**src/rtl/stopwatch_lap_core_pkg.sv**
```systemverilog
// Shared definitions for the stopwatch core: FSM state encodings, default
// timing constants, button-event bundle and the LED spot decoder.
package stopwatch_lap_core_pkg;

  localparam int DEF_TICK_DIV = 500000;  // 50 MHz -> 1 cs
  localparam int DEF_MAX_TIME = 359999;  // 59:59.99 in centiseconds

  typedef enum logic [1:0] {
    ST_IDLE  = 2'd0,
    ST_RUN   = 2'd1,
    ST_PAUSE = 2'd2,
    ST_DONE  = 2'd3
  } state_t;

  // One-cycle button events after synchronisation and edge detection.
  typedef struct packed {
    logic start;
    logic lap;
  } btn_ev_t;

  // Walking spot: the seconds digit (t/100 mod 10) selects one LED, led[9] at 0.
  function automatic logic [9:0] led_spot(input logic [31:0] t);
    logic [3:0] digit;
    digit = 4'((t / 32'd100) % 32'd10);
    return 10'b10_0000_0000 >> digit;
  endfunction

endpackage

```
**src/rtl/stopwatch_lap_core_lap_buffer.sv**
```systemverilog
// Lap memory: DEPTH x TW register file with a saturating fill count.
//  clk, rst_n : clock, async active-low reset (clears count only)
//  clr        : synchronous count clear (new run)
//  wr_en      : store wr_data at slot count; ignored once full
//  rd_idx     : combinational read index -> rd_data
//  count      : number of laps stored, saturates at DEPTH
module stopwatch_lap_core_lap_buffer #(
  parameter int DEPTH = 8,
  parameter int LW    = 3,
  parameter int TW    = 19
) (
  input  logic          clk,
  input  logic          rst_n,
  input  logic          clr,
  input  logic          wr_en,
  input  logic [TW-1:0] wr_data,
  input  logic [LW-1:0] rd_idx,
  output logic [TW-1:0] rd_data,
  output logic [LW:0]   count
);

  logic [DEPTH-1:0][TW-1:0] mem;
  logic                     full;
  logic                     wr_ok;

  // DEPTH is a power of two, so the count MSB alone flags "full".
  assign full  = count[LW];
  assign wr_ok = wr_en && !full && !clr;

  always_ff @(posedge clk or negedge rst_n) begin
    if (!rst_n)     count <= '0;
    else if (clr)   count <= '0;
    else if (wr_ok) count <= count + (LW+1)'(1);
  end

  // Contents are never read before being written in the current run,
  // so the array carries no reset.
  always_ff @(posedge clk) begin
    if (wr_ok) mem[count[LW-1:0]] <= wr_data;
  end

  assign rd_data = mem[rd_idx];

endmodule

```
**src/rtl/stopwatch_lap_core.sv**
```systemverilog
// Stopwatch/timer core: prescaled count-up/countdown timer with lap memory
// and recall, feeding the seven-segment layer and the status LEDs.
//  clk, key3     : clock, async active-low reset
//  start_n,lap_n : raw active-low buttons (start/pause/resume, lap/recall)
//  mode_down     : countdown select, sampled on IDLE->RUN
//  preset_time   : countdown start value
//  time_display  : registered live counter or recalled lap
//  led           : walking spot in RUN/PAUSE, all on in DONE, off in IDLE
//  lap_count, lap_sel, recall, done : lap memory and timer status
module stopwatch_lap_core
  import stopwatch_lap_core_pkg::*;
#(
  parameter int TICK_DIV  = DEF_TICK_DIV,
  parameter int TW        = 19,
  parameter int MAX_TIME  = DEF_MAX_TIME,
  parameter int LAP_DEPTH = 8,
  parameter int LW        = 3
) (
  input  logic          clk,
  input  logic          key3,
  input  logic          start_n,
  input  logic          lap_n,
  input  logic          mode_down,
  input  logic [TW-1:0] preset_time,
  output logic [TW-1:0] time_display,
  output logic [9:0]    led,
  output logic [LW:0]   lap_count,
  output logic [LW-1:0] lap_sel,
  output logic          recall,
  output logic          done
);

  localparam int PW = (TICK_DIV > 1) ? $clog2(TICK_DIV) : 1;

  // [0],[1] synchronise; [2] holds the previous synced level for edge detect.
  logic [2:0] start_pipe, lap_pipe;
  btn_ev_t    ev;

  state_t        state, state_nxt;
  logic [TW-1:0] counter, cnt_nxt;
  logic [PW-1:0] presc, presc_nxt;
  logic          down_q, down_nxt;
  logic          recall_nxt, done_nxt;
  logic [LW-1:0] sel_nxt;
  logic          tick;
  logic          lap_wr, lap_clr;
  logic [TW-1:0] lap_rd;

  always_ff @(posedge clk or negedge key3) begin
    if (!key3) begin
      start_pipe <= '1;
      lap_pipe   <= '1;
    end else begin
      start_pipe <= {start_pipe[1:0], start_n};
      lap_pipe   <= {lap_pipe[1:0], lap_n};
    end
  end

  // Start has priority: a coincident lap event is dropped.
  always_comb begin
    ev       = '0;
    ev.start = start_pipe[2] & ~start_pipe[1];
    ev.lap   = lap_pipe[2] & ~lap_pipe[1] & ~ev.start;
  end

  stopwatch_lap_core_lap_buffer #(
    .DEPTH (LAP_DEPTH),
    .LW    (LW),
    .TW    (TW)
  ) u_laps (
    .clk     (clk),
    .rst_n   (key3),
    .clr     (lap_clr),
    .wr_en   (lap_wr),
    .wr_data (counter),
    .rd_idx  (lap_sel),
    .rd_data (lap_rd),
    .count   (lap_count)
  );

  assign tick = (state == ST_RUN) && (presc == PW'(TICK_DIV - 1));

  always_ff @(posedge clk or negedge key3) begin
    if (!key3) begin
      state        <= ST_IDLE;
      counter      <= '0;
      presc        <= '0;
      down_q       <= 1'b0;
      recall       <= 1'b0;
      lap_sel      <= '0;
      done         <= 1'b0;
      time_display <= '0;
    end else begin
      state        <= state_nxt;
      counter      <= cnt_nxt;
      presc        <= presc_nxt;
      down_q       <= down_nxt;
      recall       <= recall_nxt;
      lap_sel      <= sel_nxt;
      done         <= done_nxt;
      time_display <= recall ? lap_rd : counter;
    end
  end

  always_comb begin
    state_nxt  = state;
    cnt_nxt    = counter;
    presc_nxt  = presc;
    down_nxt   = down_q;
    recall_nxt = recall;
    sel_nxt    = lap_sel;
    done_nxt   = done;
    lap_wr     = 1'b0;
    lap_clr    = 1'b0;

    unique case (state)
      ST_IDLE: begin
        presc_nxt = '0;
        if (ev.start) begin
          state_nxt  = ST_RUN;
          down_nxt   = mode_down;
          cnt_nxt    = mode_down ? preset_time : '0;
          lap_clr    = 1'b1;
          recall_nxt = 1'b0;
        end else if (ev.lap && lap_count != '0) begin
          recall_nxt = 1'b1;
          sel_nxt    = (!recall || ({1'b0, lap_sel} + (LW+1)'(1) == lap_count))
                       ? '0 : lap_sel + LW'(1);
        end
      end
      ST_RUN: begin
        if (ev.start) begin
          // Pause freezes everything, including this cycle's prescaler step.
          state_nxt = ST_PAUSE;
        end else begin
          presc_nxt = tick ? '0 : presc + PW'(1);
          lap_wr    = ev.lap;
          if (tick) begin
            if (down_q) begin
              // <=1 so a zero preset also terminates on the first tick.
              if (counter <= TW'(1)) begin
                state_nxt = ST_DONE;
                cnt_nxt   = '0;
                done_nxt  = 1'b1;
              end else begin
                cnt_nxt = counter - TW'(1);
              end
            end else begin
              cnt_nxt = (counter == TW'(MAX_TIME)) ? '0 : counter + TW'(1);
            end
          end
        end
      end
      ST_PAUSE: begin
        if (ev.start) begin
          state_nxt  = ST_RUN;
          recall_nxt = 1'b0;
        end else if (ev.lap && lap_count != '0) begin
          recall_nxt = 1'b1;
          sel_nxt    = (!recall || ({1'b0, lap_sel} + (LW+1)'(1) == lap_count))
                       ? '0 : lap_sel + LW'(1);
        end
      end
      ST_DONE: begin
        if (ev.start) begin
          state_nxt = ST_IDLE;
          cnt_nxt   = '0;
          done_nxt  = 1'b0;
        end
      end
      default: state_nxt = ST_IDLE;
    endcase
  end

  always_comb begin
    led = '0;
    unique case (state)
      ST_RUN, ST_PAUSE: led = led_spot(32'(counter));
      ST_DONE:          led = '1;
      default:          led = '0;
    endcase
  end

endmodule
```
**config.mk**
```make
export PLATFORM = asap7
export DESIGN_NAME = stopwatch_lap_core
export DESIGN_NICKNAME = d
export VERILOG_FILES = /design/src/rtl/stopwatch_lap_core_pkg.sv /design/src/rtl/stopwatch_lap_core_lap_buffer.sv /design/src/rtl/stopwatch_lap_core.sv
export SDC_FILE = /design/constraint.sdc
export NUM_CORES = 1
export LEC_CHECK = 0
export BUFFER_PORTS_ARGS = -buffer_cell BUFx2_ASAP7_75t_R
export CORE_ASPECT_RATIO = 1.75
export CORE_UTILIZATION = 57
export CORNER = BC
export CTS_CLUSTER_DIAMETER = 10
export CTS_CLUSTER_SIZE = 14
export DETAILED_ROUTE_END_ITERATION = 10
export PLACE_DENSITY = 0.84
export SLEW_MARGIN = 15
export SYNTH_ARGS = -nofsm -noshare
export SYNTH_HDL_FRONTEND = slang
export SYNTH_SLANG_ARGS = --single-unit
export TNS_END_PERCENT = 20
```
**constraint.sdc**
```tcl
# times in ps, capacitances in fF
create_clock -name clk -period 850 [get_ports clk]
set_input_delay 85 -clock clk [delete_from_list [all_inputs] [get_ports clk]]
set_output_delay 85 -clock clk [all_outputs]
set_load 1 [all_outputs]
```
==> flow_results.org, run 1 <==
** Floorplanning
- Total die area :: 483 um2
- Measured along the y axis, the die boundary spans 28.3 um.
- Rows :: a little under 100
- The die is 17.0 um wide.
- For this configuration, the core starts out at a cell density of between 50% and 60%.
- Top Ports :: 62
- Core Box Area :: between 300 and 400 um2

** Worst setup path
- Measured in cells, the most critical reg-to-reg path has a length of 6.
- Data arrival time at the worst-slack endpoint :: roughly 860 ps
- Cell with the biggest individual delay on the critical path :: DFFASRHQNx1_ASAP7_75t_R
- The critical path starts at counter[13].
- Setup slack on the worst reg-to-reg path comes out at 338 ps.
- The critical path is of the reg -> out type.
- On the worst path, the slowest cell contributes a delay of 58 ps.
- The worst register-to-register path begins at state[0].
- The worst setup path is launched from a register.
- Category of the worst setup path capture point :: primary output
- Worst-path fanout max :: 8
- For the worst setup path, the data required time is 765 ps.

** Synth
- For this run, the number of Yosys warnings is 1.
- The synthesized design contains approximately 230 register bits.
- Library cell occupying the most area in the post-synthesis netlist :: DFFHQNx1_ASAP7_75t_R
- Cell variety after synth :: 47
- Synthesized instance count :: 1836
- Cells taking the most area after synthesis :: DFFHQNx1_ASAP7_75t_R 20%, DFFASRHQNx1_ASAP7_75t_R 13%, NAND2x1_ASAP7_75t_R 11%
- After synthesis, flip-flops and latches occupy between 30% and 40% of the total area.
- Of the post-synthesis cell area, the dominant cell type holds around a fifth.
- Cell area after synthesis :: 226 um2
- The average instance in the mapped netlist occupies approximately 0.12 um2.

** Layout
- Area Overhead vs Synth :: 14.3%
- Number of antenna repair diodes :: 0
- Fill cells in the final layout number 1914.
- Multi-input gate area in the final layout :: ~140 um2
- Of the cells placed in the final design, the portion with a size suffix greater than 1 is 38.1%.
- At the end of the flow, the number of nets in the layout was 2101.
- Summing all flip-flop and latch instances after layout gives a little over 70 um2.

** Clocking
- The number of clock buffers added by TritonCTS is 20.
- For this design, the sink count on the clock tree is roughly 230.
- TritonCTS built the clock tree.
- In this run the deepest clock path goes through 3 buffers.
- Worst-Skew Late Latency :: roughly 67 ps
- The tree is rooted in a BUFx8_ASAP7_75t_R.
- Clock transition at the registers of the reported paths :: 11 ps
- CTS built an H-tree with a depth of 1.

** Global route
- M4 global-route usage :: 1.95%
- The first global-routing pass estimated 8.09 mm of wire.
- Via count of the first global-routing pass :: 16700
- M3 usage :: a little under a third
- The global routing stage identified its most utilized layer as M3.
- M2 Use GR :: between 20% and 30%
- In the global route stage, overall resource usage came out at 12.6%.
- Congestion Overflow GR :: 0
- Maximum number of pins on one net before global-route repair :: 142

** Timing
- Across all setup checks in the final design, the least slack found is -98.4 ps.
- At the pin with the least slew margin, the transition time is 274 ps.
- Period utilisation layout :: 112%
- The number of max-slew violations in the final report was 0.
- Achievable clock frequency :: roughly 1100 MHz
- Final Hold Viols :: 0
- Final critical path time including I/O delays and setup :: 948 ps
- Setup violations remaining at the end of the flow were counted as 10.
- Final clock skew :: 7.16 ps
- In this run the tightest slew margin relative to its limit is 14.3%.
- Setup repair after global routing could not meet its margin everywhere.
- Tightest hold margin :: 17.2 ps

** Routing
- Post-detailed-route count of antenna-violating nets :: 0
- Vias after detailed routing :: between 15000 and 20000
- For this run, design rule violations remaining after detail routing come to 0.
- Overall routed net length :: 5.15 mm
- Vias per inst :: between 7 and 8
- Per-cell routed wire length :: 2.25 um
- Count of routing violations after the opening detailed-route iteration :: between 500 and 600
- DR pass1 iterations :: 4

** Placement
- Port buffering added 61 buffers.
- Detailed placement finished with a half-perimeter wire length of 3.63 mm.
- Routability-driven placement finished with a final weighted congestion of 0.595.

** Outcome
- Violations in the final reports :: negative setup slack
- Result of the run :: complete, but fails checks

** Min path
- Counting instances, the worst hold path has a depth of 1.
- In this run the worst hold path is classified as in -> reg.
- Origin of the worst min-delay path :: start_n

** Flow run
- Max-cap violation count :: 0
## repair_timing
action / 4_1_cts / 5_1_grt
setup buffers: 10 / 7
setup endpoints to repair: 10 / 10
gates resized for setup: 16 / 4
pin swaps: 38 / 18
hold buffers: 0 / 0
gates cloned: 0 / 0
endpoints found under the hold margin: 0 / 0
## cell usage in the layout, fill, tap and decap left out, types with 17 or more instances in the layout
master,count
AO221x1_ASAP7_75t_R,25
BUFx3_ASAP7_75t_R,208
NOR2x1_ASAP7_75t_R,20
OR2x2_ASAP7_75t_R,19
AND2x2_ASAP7_75t_R,55
NAND2x1_ASAP7_75t_R,290
AOI21x1_ASAP7_75t_R,19
INVx1_ASAP7_75t_R,160
AO32x1_ASAP7_75t_R,45
OAI21x1_ASAP7_75t_R,38
AO21x1_ASAP7_75t_R,117
DFFASRHQNx1_ASAP7_75t_R,75
TIEHIx1_ASAP7_75t_R,75
OA21x2_ASAP7_75t_R,215
AND3x1_ASAP7_75t_R,81
BUFx16f_ASAP7_75t_R,19
BUFx2_ASAP7_75t_R,68
DFFHQNx1_ASAP7_75t_R,152
OR4x1_ASAP7_75t_R,22
AND4x1_ASAP7_75t_R,17
OR3x1_ASAP7_75t_R,97
XNOR2x2_ASAP7_75t_R,20
BUFx6f_ASAP7_75t_R,19
OA211x2_ASAP7_75t_R,100
## cell usage after synthesis, drive strengths merged
master	n
AND2	57
OR4	23
AND4	18
OR2	20
DFFHQN	152
OA31	7
NOR3	2
AOI21	19
INV	161
AO32	48
TIEHI	1
NAND3	8
OA33	2
AND3	88
BUF	145
XOR2	5
AO211	10
NAND2	290
AOI221	5
OAI22	3
AO33	1
OA211	100
OA21	215
OA22	1
AO221	25
OAI21	38
AO21	120
NOR2	21
OR5	10
AO31	6
DFFASRHQN	75
AOI22	10
AOI211	7
XNOR2	20
AO22	11
OR3	99
AND5	10
MAJ	3
## final cells by class
cell class / instances / area share (%)
Clock buffer: 32 / 2.75
Clock inverter: 2 / 0.0791
Inverter: 161 / 2.73
Multi-Input combinational cell: 1302 / 52.5
Sequential cell: 227 / 28.2
Tap cell: 194 / 2.19
Tie cell: 75 / 1.27
Timing Repair Buffer: 290 / 10.3
## kinds of logic (layout without fill, tap and decap cells)
| kind of cell | count (synthesis) | count (layout) | share of synthesized area (%) |
|---|---|---|---|
| other | 1 | 75 | 0.0194 |
| XOR/XNOR | 25 | 25 | 1.78 |
| AND/OR/NAND/NOR | 646 | 646 | 26.0 |
| buffers and inverters | 306 | 485 | 8.16 |
| adder cells (fa/ha/maj) | 3 | 3 | 0.174 |
| flip-flops | 227 | 227 | 32.2 |
| AO/OA/AOI/OAI | 628 | 628 | 31.7 |
## worst paths after layout
kind	to
worst min-delay path	start_pipe[0]
worst max-delay path	led[7]
min in group asynchronous	time_display[1]
max in group asynchronous	lap_pipe[0]
worst min register to register	lap_pipe[1]
worst max register to register	u_laps.mem[99]
## state kept, by name (all words and copies together), names as in the netlist, 2 cells and up
| signal | cells |
|---|---|
| u_laps.count | 4 |
| lap_sel | 3 |
| lap_pipe | 3 |
| u_laps.mem | 152 |
| time_display | 19 |
| presc | 19 |
| state | 2 |
| start_pipe | 3 |
| counter | 19 |
## metal layers
layer  wire length, um  vias to the layer above  share of wire (%)
M1                   -                     6906                  -
M2                1560                     9834                 30
M3                2970                     1187                 58
M4                 508                       89                9.9
M5                 107                        0                2.1
M6                   0                        0                  0
M7                   0                        -                  0
## through the flow
| step | area [um2] | instances | utilization (%) | TNS (ps) | setup slack (ps) |
|---|---|---|---|---|---|
| global route | 258 | 2283 | 65.6 | -1150 | -118 |
| CTS | 256 | 2268 | 65.0 | -929 | -94.5 |
| global placement | 247 | 2222 | 62.7 | -190 | -22.5 |
| floorplan | 229 | 1910 | - | -571 | -59.6 |
| detailed placement | 247 | 2224 | 62.8 | -304 | -34.4 |
| finish | 258 | 2283 | 65.6 | -954 | -98.4 |
## worst max-delay path: cells and delay by family (launching register included)
kind | cells | cell delay (ps)
flops | 1 | 58
buf+inv | 3 | 53
compound gates | 17 | 406
simple gates | 8 | 213
xor+xnor | 2 | 59
Power of run 1 is not shown: default switching activity piles up to over one toggle a cycle in this logic, so the estimate is an artifact.
==> inputs of run 2 (changes only) <==
RECOVER_POWER = 25   (was not set)
==> run 2 against run 1 <==
The run still ends with negative setup slack unresolved. Cell area hardly changed. Wire length hardly changed. Die area stayed put. Fmax stayed put. Sequential cell count stayed put. Count of clock-buffer cells in the layout stayed put. Critical path depth stayed put. Non-clock buffer count stayed put.
==> flow_results.org, run 2 (same netlist as run 1, synthesis figures left out) <==
** Placement
- Worst Setup Slack post-DPL :: -34.4 ps
- Hpwl dp :: around 3.6 mm
- Count of input and output buffers :: 61
- Placer Congestion :: ~0.59

** Timing
- At the pin with the least slew margin, the transition time is 274 ps.
- Between clock sinks in the finished design, the worst skew comes to 7.16 ps.
- Hold is met by 17.2 ps.
- The hold violation total from the final report was 0.
- The routed design could run at a clock period as short as 948 ps.
- Achievable clock frequency :: 1050 MHz
- Slew Viols, Final :: 0
- In the finished design, the share of the clock period the worst path needs comes to 112%.
- Worst-case setup margin in the final layout :: -98.4 ps
- Relative slew slack :: 14.3%
- Setup violations remaining at the end of the flow were counted as 10.
- Setup repair after global routing missed its margin :: yes

** Global route
- M3 usage :: between 30% and 40%
- Global routing used about 2.0% of the available M4 tracks.
- In the global route stage, M2 resource usage came out at between 20% and 30%.
- Entering global routing, the biggest net connects ~140 pins.
- Global-route wire length before repair :: 8.09 mm
- The layer flagged by global routing as most heavily used is M3.
- Global routing consumed, over all layers together, approximately an eighth of the routing resources.
- The total overflow left after global routing is 0.
- The number of global-route vias before repair was 16700.

** Routing
- Using the TritonRoute via totals, the vias-per-cell ratio works out to about 7.9.
- Count of routing violations after the opening detailed-route iteration :: 531
- Overall routed net length :: about 5.1 mm
- After detailed routing, the wire length on M2 is 1.56 mm.
- The pre-antenna-repair detailed-routing pass consisted of 4 iterations.
- Routed length on M4 :: 508 um
- Detailed routing inserted a total of 18000 vias.
- Per-cell routed wire length :: between 2 and 2.5 um
- The detail route stage leaves a number of antenna-violating nets equal to 0.
- Detail Route M3 WL :: 2.97 mm
- In the routed design, unresolved DRC markers number 0.

** Min path
- The worst hold path belongs to the class in -> reg.
- The worst hold path begins at start_n.

** Worst setup path
- Worst-path fanout max :: 8
- For this design, the slowest cell found on the critical path is DFFASRHQNx1_ASAP7_75t_R.
- Worst setup path startpoint :: counter[13]
- At the worst endpoint, the arrival time is 863 ps.
- Crit Path Class :: reg -> out
- Crit path largest cell delay :: 58 ps
- Data on the critical path is required at its endpoint by 765 ps.
- Launching point of the worst reg2reg path :: state[0]
- Category of the worst setup path capture point :: primary output
- Critical Path Start Type :: register

** Clocking
- In this run the number of H-tree levels came out at 1.
- Clock tree from TritonCTS :: built
- Hold-fix buffers, CTS :: 0
- Counting the buffers created by CTS gives 20.
- Clock-pin slew was measured on the worst setup and hold paths at 11 ps.
- The longest clock path from root to sink contains 3 buffers.
- Worst-Skew Late Latency :: 67 ps
- CTS Sinks :: 227
- The cell sitting at the root of the clock tree is a BUFx8_ASAP7_75t_R.

** Layout
- The register with the most flip-flops in the layout has 152 of them.
- Cells with a size suffix above 1 make up a little under two fifths of the layout.
- Leading cell type in the layout, fill and taps excluded :: NAND2x1_ASAP7_75t_R
- The library cells used most frequently in the layout, excluding fill and tap cells, are 290 x NAND2x1_ASAP7_75t_R, 215 x OA21x2_ASAP7_75t_R, 207 x BUFx3_ASAP7_75t_R.
- The number of antenna diodes in the final layout is 0.
- Final Net Count :: 2101
- Area Overhead vs Synth :: 14.3%

** Floorplanning
- Once the floorplan was initialized, standard cells occupied 57.4% of the core.
- Total die area :: 483 um2
- Die outline height :: 28.3 um
- The core region is 393 um2.
- In this run the count of I/O pins placed on the die edge is between 60 and 70.
- The floorplan has 97 rows.
- The die is 17.0 um wide.

** Outcome
- The checks that failed: negative setup slack.
- Result of the run :: complete, but fails checks

** Flow run
- Max-cap violations in this run came to 0.
-- run 2: path summary, 6_finish.rpt --
| path | slack (ps) | depth (start not counted) | to |
|---|---|---|---|
| setup reg to reg | 338 | 6 | u_laps.mem[99] |
| hold reg to reg | 32 | 1 | lap_pipe[1] |
| setup / recovery | -98 | 30 | led[7] |
| min in group asynchronous | 35 | 1 | time_display[1] |
| hold / removal | 17 | 1 | start_pipe[0] |
| max in group asynchronous | 653 | 2 | lap_pipe[0] |
-- run 2: per-stage QoR --
| stage | instances | instance area [um2] | util [%] | setup TNS [ps] |
|---|---|---|---|---|
| 6_report | 2283 | 258 | 65.6 | -954 |
| 5_1_grt | 2283 | 258 | 65.6 | -1150 |
| 4_1_cts | 2268 | 256 | 65.0 | -929 |
| 3_5_place_dp | 2224 | 247 | 62.8 | -304 |
| 3_3_place_gp | 2222 | 247 | 62.7 | -190 |
| 2_1_floorplan | 1910 | 229 | - | -571 |
-- run 2: layout make-up --
class | count | area, um2
tie cells | 75 | 3.28
clock buffers | 32 | 7.10
well taps | 194 | 5.66
inverters | 161 | 7.06
fillers | 1915 | 135
multi-input cells | 1302 | 135
flip-flops and latches | 227 | 72.8
clock inverters | 2 | 0.204
repair buffers | 290 | 26.6
-- run 2: timing repair --
action                     4_1_cts  5_1_grt
setup buffers                   10        7
pin swaps                       38       18
gates resized for setup         16        4
setup endpoints to repair       10       10
-- run 2: metal layers --
| layer | share of wire [%] | vias up |
|---|---|---|
| M3 | 58 | 1187 |
| M2 | 30 | 9831 |
| M5 | 2.1 | 0 |
| M4 | 9.9 | 89 |
| M6 | 0 | 0 |
| M7 | 0 | - |
| M1 | - | 6906 |
-- run 2: critical path: cells and delay by family (launching register included) --
| family | cells | cell delay, ps |
|---|---|---|
| compound gates | 17 | 406 |
| simple gates | 8 | 213 |
| flops | 1 | 58 |
| buf+inv | 3 | 53 |
| xor+xnor | 2 | 59 |
Power of run 2 is left out for the same reason.
==> inputs of run 3 (changes only) <==
CORE_UTILIZATION = 63   (was 57)
PLACE_DENSITY = 0.88   (was 0.84)
clock period = 1070 ps   (was 850 ps; I/O delays follow)
==> run 3 against run 2 <==
The flow finishes with violations (max-slew violations). Setup slack better by 110 ps. Largest cell class unchanged. Highest routed layer is now M6. Final cell count is 8.0% lower. Wire length fell by 2.4%. Core utilization increased by 2.5 points.
==> flow_results.org, run 3 (same netlist as run 1, synthesis figures left out) <==
** Routing
- Routed length on M4 :: 541 um
- In the detailed route, the total length drawn on M3 is 2.85 mm.
- Dividing the detail-routed via count by the number of cells gives between 8 and 9.
- Count of routing violations after the opening detailed-route iteration :: 505
- Overall routed net length :: 5.02 mm
- Drc violations :: 0
- The detailed router used layers up to and including M6.
- DR pass1 iterations :: 6
- Across all layers, the routed design uses between 15000 and 20000 vias.
- Post-detailed-route count of antenna-violating nets :: 0
- Per-cell routed wire length :: 2.39 um
- M2 layer wirelength in the final routing :: 1.49 mm

** Timing
- The hold violation total from the final report came to 0.
- Relative slew slack :: -1.71%
- Final count of negative-setup-slack endpoints :: 0
- Dividing the final minimum period by the clock period gives 98.7%.
- Final clock skew :: 7.80 ps
- Derived from the worst setup path, the maximum achievable clock frequency is 947 MHz.
- Post-Route Setup TNS :: 0 ps
- The number of max-slew violations in the final report came to 24.
- Slew at the pin closest to its max-slew limit :: about 330 ps
- Setup repair after global routing left no endpoint under its margin.
- Final critical path time including I/O delays and setup :: 1056 ps

** Worst setup path
- RR Endpoint :: u_laps.count[3]
- Depth of the worst register-to-register path :: 7
- Category of the worst setup path capture point :: primary output
- Worst setup path endpoint :: led[2]
- By startpoint and endpoint, the worst setup path is classified as reg -> out.
- Crit path largest cell delay :: 53 ps
- Critical Path Start Type :: register
- Worst setup path startpoint :: counter[13]
- Cell with the biggest individual delay on the critical path :: DFFASRHQNx1_ASAP7_75t_R
- By instance count, the cell type seen most on the critical path is AO32x1_ASAP7_75t_R.
- Delay-heaviest family, CP :: compound AO/OA/AOI/OAI gates
- Of all nets on the critical path, the largest fanout is 10.
- R2R setup slack :: 587 ps
- Required time at the worst-slack endpoint :: between 900 and 1000 ps
- Critical path buffer and inverter count :: 3
- Data arrival time at the worst-slack endpoint :: 949 ps
- In this run the critical register-to-register path is launched from state[0].
- WP depth :: 30

** Clocking
- The clock drives 227 sinks.
- The clock reaches the later pin of the worst-skew pair after 68 ps.
- Clock-pin slew was measured on the worst setup and hold paths at 10 ps.
- CTS Root Buffer Type :: BUFx8_ASAP7_75t_R
- Number of buffers added by the clock tree synthesis step :: 20
- Maximum buffer depth of the clock tree :: 3
- CTS built an H-tree with a depth of 1.
- Hold-fix buffers, CTS :: 0
- TritonCTS built the clock tree.

** Floorplanning
- Top Ports :: 62
- For this configuration, the core starts out at a cell density of 63.8%.
- After floorplanning, the core was sized to cover 354 um2.
- Die outline height :: 27.0 um
- Die X-Extent :: between 15 and 20 um
- Rows :: 92
- The floorplan step defined a die boundary enclosing 441 um2.

** Layout
- Filler cell count :: 1693
- The final layout contains 1928 nets.
- The register with the most flip-flops in the layout has 152 of them.
- Number of antenna repair diodes :: 0
- Multi-input gate area in the final layout :: 135 um2
- Leading cell type in the layout, fill and taps excluded :: NAND2x1_ASAP7_75t_R
- FF/Latch Area :: 72.8 um2
- Commonest non-fill, non-tap cells in the layout :: 289 x NAND2x1_ASAP7_75t_R, 215 x OA21x2_ASAP7_75t_R, 160 x INVx1_ASAP7_75t_R
- The post-route netlist has between 30 and 40% of its cells at a drive strength greater than 1.
- Area Overhead vs Synth :: 6.94%

** Min path
- The worst hold path belongs to the class reg -> reg.

** Global route
- Entering global routing, the biggest net connects roughly 130 pins.
- In the global route stage, overall resource usage came out at 13.2%.
- Global-route wire length before repair :: between 7 and 8 mm
- The number of global-route vias before repair is 15900.
- Global routing finished with a remaining overflow of 0.

** Placement
- Hpwl dp :: 3.43 mm
- Placer Congestion :: between 0.5 and 0.6
- Count of input and output buffers :: 61

** Outcome
- Violations in the final reports :: max-slew violations
- The flow ran to the end, but the final reports show violations.

** Flow run
- Max-cap violation count :: 0
==> run 3: timing repair <==
item                       CTS  global route
pin swaps                    4             7
setup buffers               17             8
setup endpoints to repair   10            10
gates cloned                 0             1
resized for setup            5             6
==> run 3: final cells by class <==
cell class	count	area share [%]
repair buffers	116	4.31
clock buffers	33	2.97
tie cells	75	1.36
inverters	161	2.92
multi-input cells	1303	55.9
flip-flops and latches	227	30.1
clock inverters	1	0.133
well taps	184	2.22
==> run 3: worst reg2reg max path: stages (launching register included) <==
cell and delay, ps:
DFFASRHQNx1_ASAP7_75t_R 87, INVx1_ASAP7_75t_R 63, AND2x2_ASAP7_75t_R 55, AND5x1_ASAP7_75t_R 49, AND2x2_ASAP7_75t_R 51, AND3x1_ASAP7_75t_R 77, BUFx3_ASAP7_75t_R 52, OA21x2_ASAP7_75t_R 31
==> run 3: worst min-delay path by stage <==
stage	start	to	slack [ps]	depth (start not counted)
floorplan	lap_pipe[0]	lap_pipe[1]	31	1
global placement	start_pipe[0]	start_pipe[1]	32	1
detailed placement	start_pipe[0]	start_pipe[1]	32	1
CTS	start_pipe[0]	start_pipe[1]	33	1
global route	lap_pipe[0]	lap_pipe[1]	31	1
finish	lap_pipe[0]	lap_pipe[1]	32	1
==> run 3: per-layer routing <==
layer | vias up | GRT usage (%)
M1 | 6561 | -
M2 | 9575 | 26.4
M3 | 1345 | 32.1
M4 | 151 | 1.92
M5 | 2 | 2.31
M6 | 0 | 0
M7 | - | 0
==> run 3: through the flow <==
step / utilization, % / setup slack, ps / instances / instance area (um2) / hold WS [ps]
2_1_floorplan: - / 111 / 1910 / 229 / 30.8
3_3_place_gp: 64.8 / 36.6 / 2032 / 229 / 31.8
3_5_place_dp: 64.9 / 20.0 / 2034 / 230 / 32.1
4_1_cts: 67.5 / 2.62 / 2085 / 239 / 32.6
5_1_grt: 68.2 / 0.289 / 2100 / 241 / 31.5
6_report: 68.2 / 14.1 / 2100 / 241 / 31.8
Power of run 3 is left out for the same reason.
